<file path="src/rtl/armleocpu_jtag_dtm_ctrl.sv">
// RISC-V debug transport module controller: decodes the TAP instruction, owns the
// IDCODE/BYPASS/DTMCS/DMI data registers and drives the DMI request/response handshake.
module armleocpu_jtag_dtm_ctrl #(
   parameter int          IR_LENGTH    = 5,
   parameter logic [31:0] IDCODE_VALUE = 32'h0000_0001,
   parameter int          ABITS        = 7
) (
   input  logic                 clk,
   input  logic                 rst_n,
   input  logic                 tck_rise_i,
   input  logic [IR_LENGTH-1:0] ir_i,
   input  logic                 capture_dr_i,
   input  logic                 shift_dr_i,
   input  logic                 update_dr_i,
   input  logic                 td_i,
   output logic                 tdo_o,
   output logic                 dmi_req_valid_o,
   input  logic                 dmi_req_ready_i,
   output logic [ABITS-1:0]     dmi_req_addr_o,
   output logic [31:0]          dmi_req_data_o,
   output logic [1:0]           dmi_req_op_o,
   input  logic                 dmi_resp_valid_i,
   output logic                 dmi_resp_ready_o,
   input  logic [31:0]          dmi_resp_data_i,
   input  logic                 dmi_resp_err_i
);

   localparam int DMI_W = ABITS + 34;
   localparam logic [IR_LENGTH-1:0] IR_IDCODE = IR_LENGTH'(5'h01);
   localparam logic [IR_LENGTH-1:0] IR_DTMCS  = IR_LENGTH'(5'h10);
   localparam logic [IR_LENGTH-1:0] IR_DMI    = IR_LENGTH'(5'h11);
   localparam logic [5:0] ABITS_FIELD = 6'(ABITS);
   localparam logic [1:0] OP_READ  = 2'd1;
   localparam logic [1:0] OP_WRITE = 2'd2;
   localparam logic [1:0] OP_BUSY  = 2'd3;

   typedef enum logic [1:0] {ST_IDLE = 2'd0, ST_REQ = 2'd1, ST_RESP = 2'd2} state_t;
   typedef enum logic [1:0] {SEL_BYPASS, SEL_IDCODE, SEL_DTMCS, SEL_DMI} sel_t;

   // DMI handshake: a request is offered while dmi_req_valid_o=1 and transfers in the
   // cycle dmi_req_ready_i=1; a response transfers when dmi_resp_valid_i and
   // dmi_resp_ready_o are both 1. Valid is never withdrawn before the transfer.
   state_t             state_q;
   logic               req_valid_q;
   logic               resp_ready_q;
   logic [DMI_W-1:0]   sr_q;
   logic [DMI_W-1:0]   sr_d;
   logic [ABITS-1:0]   addr_q;
   logic [31:0]        data_q;
   logic [1:0]         op_q;
   logic [1:0]         sticky_q;
   logic               discard_q;

   sel_t               sel;
   logic               cap_ev;
   logic               shift_ev;
   logic               upd_ev;
   logic               busy;
   logic               resp_done;
   logic [31:0]        dtmcs_cap;
   logic [1:0]         dmi_cap_op;
   logic [1:0]         upd_op;
   logic [31:0]        upd_data;
   logic [ABITS-1:0]   upd_addr;

   always_comb begin
      sel = SEL_BYPASS;
      if (ir_i == IR_IDCODE)     sel = SEL_IDCODE;
      else if (ir_i == IR_DTMCS) sel = SEL_DTMCS;
      else if (ir_i == IR_DMI)   sel = SEL_DMI;
   end

   assign cap_ev     = tck_rise_i & capture_dr_i;
   assign shift_ev   = tck_rise_i & shift_dr_i;
   assign upd_ev     = tck_rise_i & update_dr_i;
   assign busy       = (state_q != ST_IDLE);
   assign resp_done  = (state_q == ST_RESP) & dmi_resp_valid_i;
   assign dtmcs_cap  = {14'd0, 2'b00, 1'b0, 3'd1, sticky_q, ABITS_FIELD, 4'd1};
   assign dmi_cap_op = busy ? OP_BUSY : sticky_q;
   assign upd_op     = sr_q[1:0];
   assign upd_data   = sr_q[33:2];
   assign upd_addr   = sr_q[DMI_W-1:34];

   // One shift register serves every DR; its effective length follows the selection.
   always_comb begin
      sr_d = sr_q;
      if (cap_ev) begin
         case (sel)
            SEL_IDCODE: sr_d = DMI_W'(IDCODE_VALUE);
            SEL_DTMCS:  sr_d = DMI_W'(dtmcs_cap);
            SEL_DMI:    sr_d = {addr_q, data_q, dmi_cap_op};
            default:    sr_d = '0;
         endcase
      end else if (shift_ev) begin
         case (sel)
            SEL_IDCODE: sr_d = DMI_W'({td_i, sr_q[31:1]});
            SEL_DTMCS:  sr_d = DMI_W'({td_i, sr_q[31:1]});
            SEL_DMI:    sr_d = {td_i, sr_q[DMI_W-1:1]};
            default:    sr_d = DMI_W'(td_i);
         endcase
      end
   end

   always_ff @(posedge clk or negedge rst_n) begin
      if (!rst_n) begin
         state_q      <= ST_IDLE;
         req_valid_q  <= 1'b0;
         resp_ready_q <= 1'b0;
         sr_q         <= '0;
         addr_q       <= '0;
         data_q       <= '0;
         op_q         <= '0;
         sticky_q     <= '0;
         discard_q    <= 1'b0;
      end else begin
         sr_q <= sr_d;
         case (state_q)
            ST_IDLE: ;
            ST_REQ: begin
               if (dmi_req_ready_i) begin
                  state_q      <= ST_RESP;
                  req_valid_q  <= 1'b0;
                  resp_ready_q <= 1'b1;
               end
            end
            ST_RESP: begin
               if (dmi_resp_valid_i) begin
                  state_q      <= ST_IDLE;
                  resp_ready_q <= 1'b0;
                  if (discard_q) begin
                     discard_q <= 1'b0;
                  end else begin
                     if (op_q == OP_READ) data_q <= dmi_resp_data_i;
                     if (dmi_resp_err_i)  sticky_q <= 2'd2;
                  end
               end
            end
            default: begin
               state_q      <= ST_IDLE;
               req_valid_q  <= 1'b0;
               resp_ready_q <= 1'b0;
            end
         endcase

         // TAP events come last so their sticky writes take priority over a response.
         if (cap_ev && sel == SEL_DMI && busy) sticky_q <= OP_BUSY;

         if (upd_ev && sel == SEL_DTMCS) begin
            if (sr_q[16] || sr_q[17]) sticky_q <= 2'd0;
            // A response finishing this very cycle leaves nothing to drop.
            if (sr_q[17] && busy && !resp_done) discard_q <= 1'b1;
         end

         if (upd_ev && sel == SEL_DMI && sticky_q == 2'd0) begin
            if (busy) begin
               sticky_q <= OP_BUSY;
            end else if (upd_op == OP_READ || upd_op == OP_WRITE) begin
               addr_q      <= upd_addr;
               data_q      <= upd_data;
               op_q        <= upd_op;
               state_q     <= ST_REQ;
               req_valid_q <= 1'b1;
            end
         end
      end
   end

   assign tdo_o            = sr_q[0];
   assign dmi_req_valid_o  = req_valid_q;
   assign dmi_resp_ready_o = resp_ready_q;
   assign dmi_req_addr_o   = addr_q;
   assign dmi_req_data_o   = data_q;
   assign dmi_req_op_o     = op_q;

endmodule

</file>
<file path="config.mk">
export PLATFORM = ihp-sg13g2
export DESIGN_NAME = armleocpu_jtag_dtm_ctrl
export DESIGN_NICKNAME = d
export VERILOG_FILES = /design/src/rtl/armleocpu_jtag_dtm_ctrl.sv
export SDC_FILE = /design/constraint.sdc
export NUM_CORES = 1
export LEC_CHECK = 0
export ABC_AREA = 1
export BUFFER_PORTS_ARGS = -buffer_cell sg13g2_buf_4
export CORE_UTILIZATION = 51
export CTS_CLUSTER_SIZE = 5
export DETAILED_ROUTE_END_ITERATION = 12
export PLACE_DENSITY = 0.79
export SLEW_MARGIN = 5
export SYNTH_ARGS = -nofsm -noshare
export SYNTH_HDL_FRONTEND = slang
export SYNTH_SLANG_ARGS = --single-unit
</file>
<file path="constraint.sdc">
create_clock -name clk -period 1 [get_ports clk]
set_clock_uncertainty 0.05 [all_clocks]
set_input_delay 0.2 -clock clk [delete_from_list [all_inputs] [get_ports clk]]
set_output_delay 0.2 -clock clk [all_outputs]
set_load 0.01 [all_outputs]
</file>
==> results of run 1 <==
[registers in the layout, indices dropped and copies added (netlist names)]
register and cells:
dmi_req_addr_o 7, dmi_req_data_o 32, dmi_req_valid_o 1, sticky_q 2, dmi_req_op_o 2, discard_q 1
dmi_resp_ready_o 1, state_q 2, sr_q 41
[per-layer routing]
layer,vias to the layer above,global-route usage,part of all wire
Metal1,2154,-,-
Metal2,1770,0.238,0.55
Metal3,98,0.141,0.42
Metal4,0,0.000345,0.037
Metal5,-,0,0
[worst min-delay path by stage]
stage          cells after the start                            end                    startpoint
2_1_floorplan                      2  dmi_req_addr_o[0]$_DFFE_PN0P_          sr_q[34]$_DFFE_PN0P_
3_3_place_gp                       2   dmi_resp_ready_o$_DFFE_PN0P_  dmi_resp_ready_o$_DFFE_PN0P_
3_5_place_dp                       2   dmi_resp_ready_o$_DFFE_PN0P_  dmi_resp_ready_o$_DFFE_PN0P_
4_1_cts                            1           sr_q[23]$_DFFE_PN0P_                         rst_n
5_1_grt                            1           sr_q[23]$_DFFE_PN0P_                         rst_n
6_report                           1           sr_q[23]$_DFFE_PN0P_                         rst_n
[power breakdown]
group          switching, mW  total (mW)  internal [mW]
Sequential             0.135        5.20           5.07
Clock                  0.908        2.14           1.23
Combinational          0.353       0.763          0.410
Total                   1.40        8.10           6.71
[stage by stage]
step,instances,TNS [ns]
finish,721,-1.11
CTS,720,-1.37
detailed placement,691,-12.84
global route,721,-4.27
floorplan,530,-0.453
global placement,691,-9.85
[synth_stat cells, drive strengths merged]
master | instances | share of area
nand3b | 1 | 0.0015
a21oi | 92 | 0.10
buf | 28 | 0.052
nor2 | 59 | 0.054
nand2b | 8 | 0.0095
nand3 | 6 | 0.0066
dfrbpq | 89 | 0.53
nor2b | 36 | 0.040
nand4 | 1 | 0.0013
o21ai | 23 | 0.025
nand2 | 150 | 0.15
xor2 | 1 | 0.0018
nor3 | 6 | 0.0084
inv | 27 | 0.019
a22oi | 3 | 0.0040
[what timing repair did]
action | 4_1_cts | 5_1_grt
resized for setup | 28 | 31
endpoints found under the setup margin | 43 | 48
endpoints found under the hold margin | 1 | 0
setup buffers | 4 | 3
gates cloned | 0 | 0
pin swaps | 3 | 3
hold buffers | 1 | 0
[final cells by class]
class	instances	area (um2)
clock buffers	17	392
clock inverters	7	38.1
fillers	707	4640
inverters	27	169
multi-input cells	386	3430
flip-flops and latches	89	4370
repair buffers	195	2770
[worst reg2reg max path: cells and delay by family (launching register included)]
kind / cells / stage delay [ns]
AO/OA/AOI/OAI: 1 / 0.09
XOR/XNOR: 1 / 0.13
buffers and inverters: 2 / 0.25
flip-flops: 1 / 0.19
AND/OR/NAND/NOR: 3 / 0.24
[logic make-up after synthesis]
logic type,count (synthesis),share of synthesized area
XOR/XNOR,1,0.00176
buffers and inverters,55,0.0707
AND/OR/NAND/NOR,267,0.268
flip-flops,89,0.529
AO/OA/AOI/OAI,118,0.131
==> metrics.md, run 1 <==
| Metric | Value |
|---|---|
| FF-to-FF setup slack | -0.05 ns |
| Largest fanout on the critical path | 6 |
| Post-Syn Instances | between 500 and 600 |
| Largest net degree at the start of global routing | 17 |
| Area after DPL | 10,300 um2 |
| Final wirelength | about 17,000 um |
| Reg2reg end | dmi_req_data_o[10]$_DFF_PN0_ |
| CP max stage cell | dfrbpq_1 |
| Die area | 26,300 um2 |
| LEAKAGE | 391 nW |
| Rows | 33 |
| Fin Hold WS | 0.0380 ns |
| Metal4 WL | between 600 and 700 um |
| GRT overflow | 0 |
| H-tree levels | 4 |
| Root buf cell | buf_4 |
| Total CTS buffers | 17 |
| Cell chain of the critical path | xor2_1, nand2_2, nor2_2, buf_4, buf_1, a21oi_1, nand2_2 |
| P&R area growth vs syn | 35.5% |
| RSZ-0062 raised after global routing | true |
| Antenna-violating nets left | 0 |
| CP Depth | 7 |
| Nets@finish | 763 |
| Gpl congestion | 0.543 |
| Final instance area | 11,200 um2 |
| FMAX | 0.952 GHz |
| Max stage delay on crit path | 0.19 ns |
| Max_slew headroom | 0.915 |
| Sink Count | 89 |
| Dpl ws | -0.211 ns |
| CP Class | reg2reg |
| Crit share post-route | 1.05 |
| Vias | 4,022 |
| Worst Setup SP | sr_q[1]$_DFFE_PN0P_ |
| Number of port buffers | 90 |
| Vias per cell | roughly 5.6 |
| Vias in the first global route | 4,316 |
| Worst hold-check path type | in2async |
| Max-cap violations | 0 |
| Initial DRC count | 256 |
| Die Wd | 162 um |
| CP arrival | 1.22 ns |
| Worst Setup End Kind | register |
| Final design utilization | 0.706 |
| Unique masters post-synth | 25 |
| Post-detail-place hpwl | approximately 14,000 um |
| Tapcells | 0 |
| CP endpoint | dmi_req_data_o[10]$_DFF_PN0_ |
| Drt wl/cell | about 24 um |
| Setup violators final | 41 |
| Cell Pwr Density | 726 nW/um2 |
| Initial antenna violation count | 0 |
| Failing checks | max-fanout violations, negative setup slack |
| Number of synthesis warnings | 1 |
| CTS tree | built |
| First-pass GRT wire length | 28,100 um |
| Tot Pwr | approximately 8.1 mW |
| Antenna cells | 0 |
| Crit start category | register |
| Most Frequent Cell on Critical Path | nand2_2 |
| Worst endpoint required time | 1.17 ns |
| Worst skew pair latency | 0.33 ns |
| R2r startpoint | sr_q[1]$_DFFE_PN0P_ |
| Slew @ Worst Pin | 0.212 ns |
| Placeable Area | between 15,000 and 20,000 um2 |
| Worst R2R Path Depth | 7 |
| Mapped Avg Cell Area | 15.5 um2 |
| GRT Util Overall | 0.0919 |
| Crit-path leading delay family | buffers and inverters |
| Syn_nets | 577 |
| Routed length on Metal3 | roughly 7200 um |
| Starting density of the core | 0.521 |
| Netlist Area Pre-Place | 8240 um2 |
| Status | finished, violations left |
| CP Buf/Inv Count | 2 |
| Yosys reg bits | 89 |
| Max-fanout violation count | 1 |
| Final hold vios | 0 |
| Leading cell types in the layout, fill and taps excluded | buf_4, nand2_1, a21oi_1, dfrbpq_1, nand2_2 |
| Max VDD drop | 25.9 mV |
| Drt drc | 0 |
| DRT Pass-1 Iters | 4 |
| Commonest non-fill, non-tap cell in the layout | buf_4 |
| Die Height | between 150 and 200 um |
| Ratio of cells with drive above 1 in the final layout | 0.334 |
| Tmin final | 1.05 ns |
| Slew Viols, Final | 0 |
| Metal2 wire length | 9480 um |
| Clock transition at the registers of the reported paths | 0.04 ns |
| Final worst slack | -0.0500 ns |
| CTS max path bufs | 2 |
| Seq/Total Area, Yosys | 0.529 |
| I/O pins | just over 90 |
Power figures use the tool's default switching activity.
==> inputs of run 2 (changes only) <==
--- a/config.mk
+++ b/config.mk
@@ -10,6 +10,7 @@
 export CORE_UTILIZATION = 51
 export CTS_CLUSTER_SIZE = 5
 export DETAILED_ROUTE_END_ITERATION = 12
+export GPL_TIMING_DRIVEN = 0
 export PLACE_DENSITY = 0.79
 export SLEW_MARGIN = 5
 export SYNTH_ARGS = -nofsm -noshare
==> run 2 against run 1 <==
  * The flow still finishes with violations (max-fanout violations, negative setup slack)
  * Power rose by 0.40%
  * Die area did not move
  * Worst setup slack got worse by 0.045 ns
  * Clock-buffer cell count did not move
  * Final cell count rose by 0.28%
  * Non-clock buffer count rose by 2
  * Global-route usage rose by 0.74 points
  * Core utilization rose by 0.91 points
  * Final area rose by 1.3%
  * Largest cell class unchanged
  * Largest power group unchanged
  * Highest routed layer unchanged
==> metrics.md, run 2 (same netlist as run 1, synthesis figures left out) <==
| Metric | Value |
|---|---|
| Number of port buffers | 90 |
| Final wirelength | just under 20,000 um |
| GRT Util Overall | 0.0993 |
| Die area | 26,300 um2 |
| Crit share post-route | 1.09 |
| Metal4 WL | 936 um |
| Tapcells | 0 |
| Final hold vios | 0 |
| RSZ-0062 raised after global routing | true |
| Root buf cell | buf_4 |
| Max-cap violations | 0 |
| Area after DPL | around 10000 um2 |
| Antenna-violating nets left | 0 |
| Final cell count without fillers | around 720 |
| GRT overflow | 0 |
| Vias | 4,199 |
| Largest fanout on the critical path | 8 |
| Worst Setup End Kind | register |
| Die Wd | 162 um |
| CP Class | reg2reg |
| Placed instance count | between 600 and 700 |
| CTS max path bufs | 2 |
| H-tree levels | 4 |
| Fin Hold WS | around 0.042 ns |
| Sink Count | 89 |
| Rows | 33 |
| Final worst slack | -0.0945 ns |
| Max-fanout violation count | 1 |
| Vias in the first global route | 4,400 |
| Routed length on Metal3 | 7960 um |
| Clock transition at the registers of the reported paths | 0.04 ns |
| Hold_sp | dmi_resp_data_i[12] |
| Vias per cell | 5.81 |
| Drt wl/cell | 26.8 um |
| Cell chain of the critical path | inv_4, nor3_2, nand2_2, nor2b_2, buf_8, buf_16, buf_16, nand2_2, nand2_2 |
| Status | finished, violations left |
| Worst skew pair latency | 0.34 ns |
| Largest net degree at the start of global routing | 17 |
| Max stage delay on crit path | around 0.22 ns |
| Leading cell types in the layout, fill and taps excluded | buf_4, a21oi_1, nand2_1, dfrbpq_1, nand2_2 |
| Dpl ws | -0.657 ns |
| Initial antenna violation count | 0 |
| Placeable Area | 15,800 um2 |
| Slew Viols, Final | 0 |
| Post-detail-place hpwl | 14,000 um |
| LEAKAGE | approximately 390 nW |
| Commonest non-fill, non-tap cell in the layout | buf_4 |
| Worst hold-check path type | in2reg |
| FF-to-FF setup slack | -0.09 ns |
| Starting density of the core | 0.521 |
| Setup violators final | 37 |
| Nets@finish | 765 |
| Final instance area | 11,300 um2 |
| CTS tree | built |
| Crit-path leading delay family | simple AND/OR/NAND/NOR gates |
| Largest register by flop count | sr_q |
| FMAX | 0.914 GHz |
| CP arrival | between 1 and 1.5 ns |
| Slew @ Worst Pin | 0.244 ns |
| DRT Pass-1 Iters | 5 |
| Failing checks | max-fanout violations, negative setup slack |
| CP Buf/Inv Count | 4 |
| Drt drc | 0 |
| Worst Setup SP | state_q[1]$_DFF_PN0_ |
| First-pass GRT wire length | 29,800 um |
| R2r startpoint | state_q[1]$_DFF_PN0_ |
| CP max stage cell | dfrbpq_2 |
| Tmin final | 1.09 ns |
| Crit start category | register |
| Die Height | 162 um |
| Max VDD drop | 12.2 mV |
| P&R area growth vs syn | 37.2% |
| Antenna cells | 0 |
| Gpl congestion | 0.539 |
| Worst endpoint required time | about 1.2 ns |
| Total CTS buffers | 17 |
| Metal2 wire length | 10,500 um |
| Most Frequent Cell on Critical Path | nand2_2 |
| Ratio of cells with drive above 1 in the final layout | 0.347 |
| Max FFs per register | 41 |
| Cell Pwr Density | 719 nW/um2 |
| Initial DRC count | about 350 |
| Max_slew headroom | 0.903 |
| I/O pins | a little over 90 |
[run 2: path summary, 6_finish.rpt]
kind	cells past startpoint	end
max in group asynchronous	4	sr_q[24]$_DFFE_PN0P_
worst min-delay path	4	dmi_req_data_o[12]$_DFF_PN0_
worst max-delay path	9	dmi_req_data_o[26]$_DFF_PN0_
worst min register to register	2	dmi_req_valid_o$_DFF_PN0_
worst max register to register	9	dmi_req_data_o[26]$_DFF_PN0_
min in group asynchronous	3	sr_q[11]$_DFFE_PN0P_
[run 2: area by class of cell]
| class | count | area, um2 |
|---|---|---|
| multi-input cells | 386 | 3430 |
| clock buffers | 17 | 392 |
| inverters | 27 | 161 |
| flip-flops and latches | 89 | 4370 |
| plain buffers | 26 | 494 |
| clock inverters | 7 | 38.1 |
| fillers | 697 | 4500 |
| repair buffers | 171 | 2420 |
[run 2: metrics by stage]
step                power, mW  setup TNS (ns)   util
finish                   8.14           -2.28  0.715
global route             8.38           -4.67  0.715
CTS                      8.09           -1.98  0.686
detailed placement       5.93          -40.74  0.625
global placement         5.87          -19.11  0.605
floorplan                5.53          -0.453      -
[run 2: worst register-to-register path, stage delays in order (launching register included)]
cell	delay, ns
dfrbpq_2	0.22
inv_4	0.04
nor3_2	0.10
nand2_2	0.12
nor2b_2	0.12
buf_8	0.09
buf_16	0.08
buf_16	0.08
nand2_2	0.04
nand2_2	0.05
[run 2: what timing repair did]
action / 4_1_cts / 5_1_grt
cloned: 0 / 0
pin swaps: 6 / 9
resized for setup: 70 / 53
hold buffers: 1 / 0
endpoints found under the setup margin: 79 / 77
hold endpoints to repair: 1 / 0
setup buffers: 21 / 17
[run 2: per-layer routing]
metal	global-route usage	share of wire	vias up
Metal3	0.151	0.41	139
Metal4	0.00311	0.048	0
Metal1	-	-	2173
Metal2	0.255	0.54	1887
Metal5	0	0	-
[run 2: power breakdown]
group / total, mW / internal, mW / switching, mW
Sequential: 5.22 / 5.07 / 0.144
Combinational: 0.768 / 0.401 / 0.367
Clock: 2.15 / 1.23 / 0.922
==> inputs of run 3 (changes only) <==
--- a/config.mk
+++ b/config.mk
@@ -7,11 +7,13 @@
 export LEC_CHECK = 0
 export ABC_AREA = 1
 export BUFFER_PORTS_ARGS = -buffer_cell sg13g2_buf_4
-export CORE_UTILIZATION = 51
+export CELL_PAD_IN_SITES_DETAIL_PLACEMENT = 0
+export CELL_PAD_IN_SITES_GLOBAL_PLACEMENT = 2
+export CORE_UTILIZATION = 33
 export CTS_CLUSTER_SIZE = 5
 export DETAILED_ROUTE_END_ITERATION = 12
 export GPL_TIMING_DRIVEN = 0
-export PLACE_DENSITY = 0.79
+export PLACE_DENSITY_LB_ADDON = 0.1
 export SLEW_MARGIN = 5
 export SYNTH_ARGS = -nofsm -noshare
 export SYNTH_HDL_FRONTEND = slang
==> run 3 against run 2 <==
  * The flow still finishes with violations (max-fanout violations, negative setup slack)
  * Global-route usage decreased by 2.3 points
  * Hold slack improved by 0.0025 ns
  * Worst setup slack got worse by 0.0026 ns
  * Power increased by 18%
  * Sequential power about the same
  * Combinational power increased by 2%
  * First-iteration DRC count decreased by 57%
  * Register-to-register slack about the same
==> metrics.md, run 3 (same netlist as run 1, synthesis figures left out) <==
| Metric | Value |
|---|---|
| Status | finished, violations left |
| Failing checks | max-fanout violations, negative setup slack |
| CTS max path bufs | 2 |
| Initial DRC count | 149 |
| Sink Count | 89 |
| Largest fanout on the critical path | 8 |
| CP arrival | 1.23 ns |
| Slew Viols, Final | 0 |
| Die Height | 193 um |
| Final wirelength | 20,600 um |
| Largest register by flop count | sr_q |
| FMAX | around 0.91 GHz |
| First-pass GRT wire length | 31,200 um |
| Crit share post-route | 1.10 |
| H-tree levels | 4 |
| Drt wl/cell | 28.1 um |
| R2r startpoint | state_q[1]$_DFF_PN0_ |
| Antenna-violating nets left | 0 |
| Placeable Area | 24,400 um2 |
| Rows | 41 |
| FF-to-FF setup slack | -0.1 ns |
| Commonest non-fill, non-tap cell in the layout | buf_4 |
| Hold Buf Count CTS | 0 |
| Worst endpoint required time | 1.13 ns |
| Hold Path End | state_q[1]$_DFF_PN0_ |
| Initial antenna violation count | 0 |
| Die area | 37,300 um2 |
| Final worst slack | -0.0971 ns |
| DRT Pass-1 Iters | 4 |
| Hold Crit Depth | 3 |
| Tmin final | between 1 and 1.5 ns |
| Vias | 4,046 |
| CP max stage cell | dfrbpq_2 |
| CTS tree | built |
| Vias in the first global route | 4,396 |
| Metal2 wire length | roughly 11,000 um |
| Reg2reg end | dmi_req_data_o[7]$_DFF_PN0_ |
| Fin Setup TNS | -2.64 ns |
| Dpl ws | -0.710 ns |
| Post-detail-place hpwl | 15,500 um |
| Worst hold-check path type | in2reg |
| Max stage delay on crit path | 0.20 ns |
| Fin Hold WS | 0.0446 ns |
| Max-cap violations | 0 |
| Tot Pwr | 9.58 mW |
| Worst Setup End Kind | register |
| Hold_sp | dmi_req_ready_i |
| Metal4 WL | 276 um |
| Max_slew headroom | 0.895 |
| P&R area growth vs syn | 45.4% |
| Routed length on Metal3 | between 9000 and 10,000 um |
| Root buf cell | buf_8 |
| Clock transition at the registers of the reported paths | 0.03 ns |
| CP Class | reg2reg |
| RSZ-0062 raised after global routing | true |
| Cell Pwr Density | 800 nW/um2 |
| Final hold vios | 0 |
| Worst R2R Path Depth | 9 |
| Slew @ Worst Pin | 0.263 ns |
| Total CTS buffers | 17 |
| Worst skew pair latency | 0.30 ns |
| Max FFs per register | 41 |
| Largest net degree at the start of global routing | 17 |
| Cell chain of the critical path | inv_2, nor3_2, nand2_2, nor2b_2, buf_8, buf_16, buf_16, nand2_2, nand2_1 |
| Antenna cells | 0 |
| Setup violators final | 36 |
| Crit start category | register |
| Nets@finish | 776 |
| Die Wd | 193 um |
| Leading cell types in the layout, fill and taps excluded | buf_4, nand2_1, a21oi_1, dfrbpq_1, nand2_2 |
| Vias per cell | around 5.5 |
| Gpl congestion | 0.509 |
| GRT overflow | 0 |
| Filler Cell Count | 1,456 |
| Max VDD drop | roughly 13 mV |
| Drt drc | 0 |
| I/O pins | 91 |
| Number of port buffers | 90 |
| Starting density of the core | 0.338 |
| Ratio of cells with drive above 1 in the final layout | 0.388 |
| Max-fanout violation count | 1 |
| Tapcells | 0 |
| LEAKAGE | 872 nW |
| GRT Util Overall | 0.0760 |
## run 3: changes by cell type in the layout (fill, tap and decap cells not counted), sizes merged
cell and change:
dlygate4sd3 -1, buf +12
## run 3: report_power, final
part | switching (mW) | internal (mW)
Combinational | 0.360 | 0.422
Clock | 1.16 | 2.42
Sequential | 0.143 | 5.08
Total | 1.66 | 7.92
## run 3: worst max path at each step
stage                              start                            to  slack [ns]  cells past startpoint
finish              state_q[1]$_DFF_PN0_   dmi_req_data_o[7]$_DFF_PN0_        -0.1                      9
global route        state_q[1]$_DFF_PN0_   dmi_req_data_o[7]$_DFF_PN0_       -0.19                      9
CTS                 state_q[1]$_DFF_PN0_   dmi_req_data_o[7]$_DFF_PN0_       -0.12                      9
detailed placement               ir_i[2]          sr_q[29]$_DFFE_PN0P_       -0.71                     10
global placement        dmi_resp_valid_i   dmi_req_data_o[8]$_DFF_PN0_       -0.32                      8
floorplan                        ir_i[2]  dmi_req_data_o[30]$_DFF_PN0_       -0.02                     11
## run 3: metrics by stage
stage,cell area [um2],std cells,utilization
floorplan,8260,530,-
global route,12000,734,0.491
CTS,11300,720,0.465
finish,12000,734,0.491
global placement,9560,620,0.392
detailed placement,9880,663,0.405
## run 3: worst max-delay path: cells and delay by family (launching register included)
kind / cells / cell delay (ns)
AND/OR/NAND/NOR: 5 / 0.44
buffers and inverters: 4 / 0.29
flip-flops: 1 / 0.20
## run 3: what timing repair did
action,CTS,global route
endpoints found under the setup margin,82,84
setup buffers,34,24
pin swaps,14,18
resized for setup,75,92
gates cloned,0,0
endpoints found under the hold margin,0,0
## run 3: metal layers
| metal | vias to the layer above | track usage | share of wire |
|---|---|---|---|
| Metal5 | - | 0 | 0.00029 |
| Metal4 | 2 | 0 | 0.013 |
| Metal3 | 51 | 0.122 | 0.44 |
| Metal2 | 1796 | 0.188 | 0.54 |
| Metal1 | 2197 | - | - |
## run 3: final cells by class
cell class,count,area [um2],share of cell area
clock inverters,7,38.1,0.00318
flip-flops and latches,89,4370,0.365
repair buffers,181,2650,0.221
multi-input cells,386,3530,0.295
inverters,27,158,0.0132
plain buffers,27,479,0.0400
clock buffers,17,749,0.0625
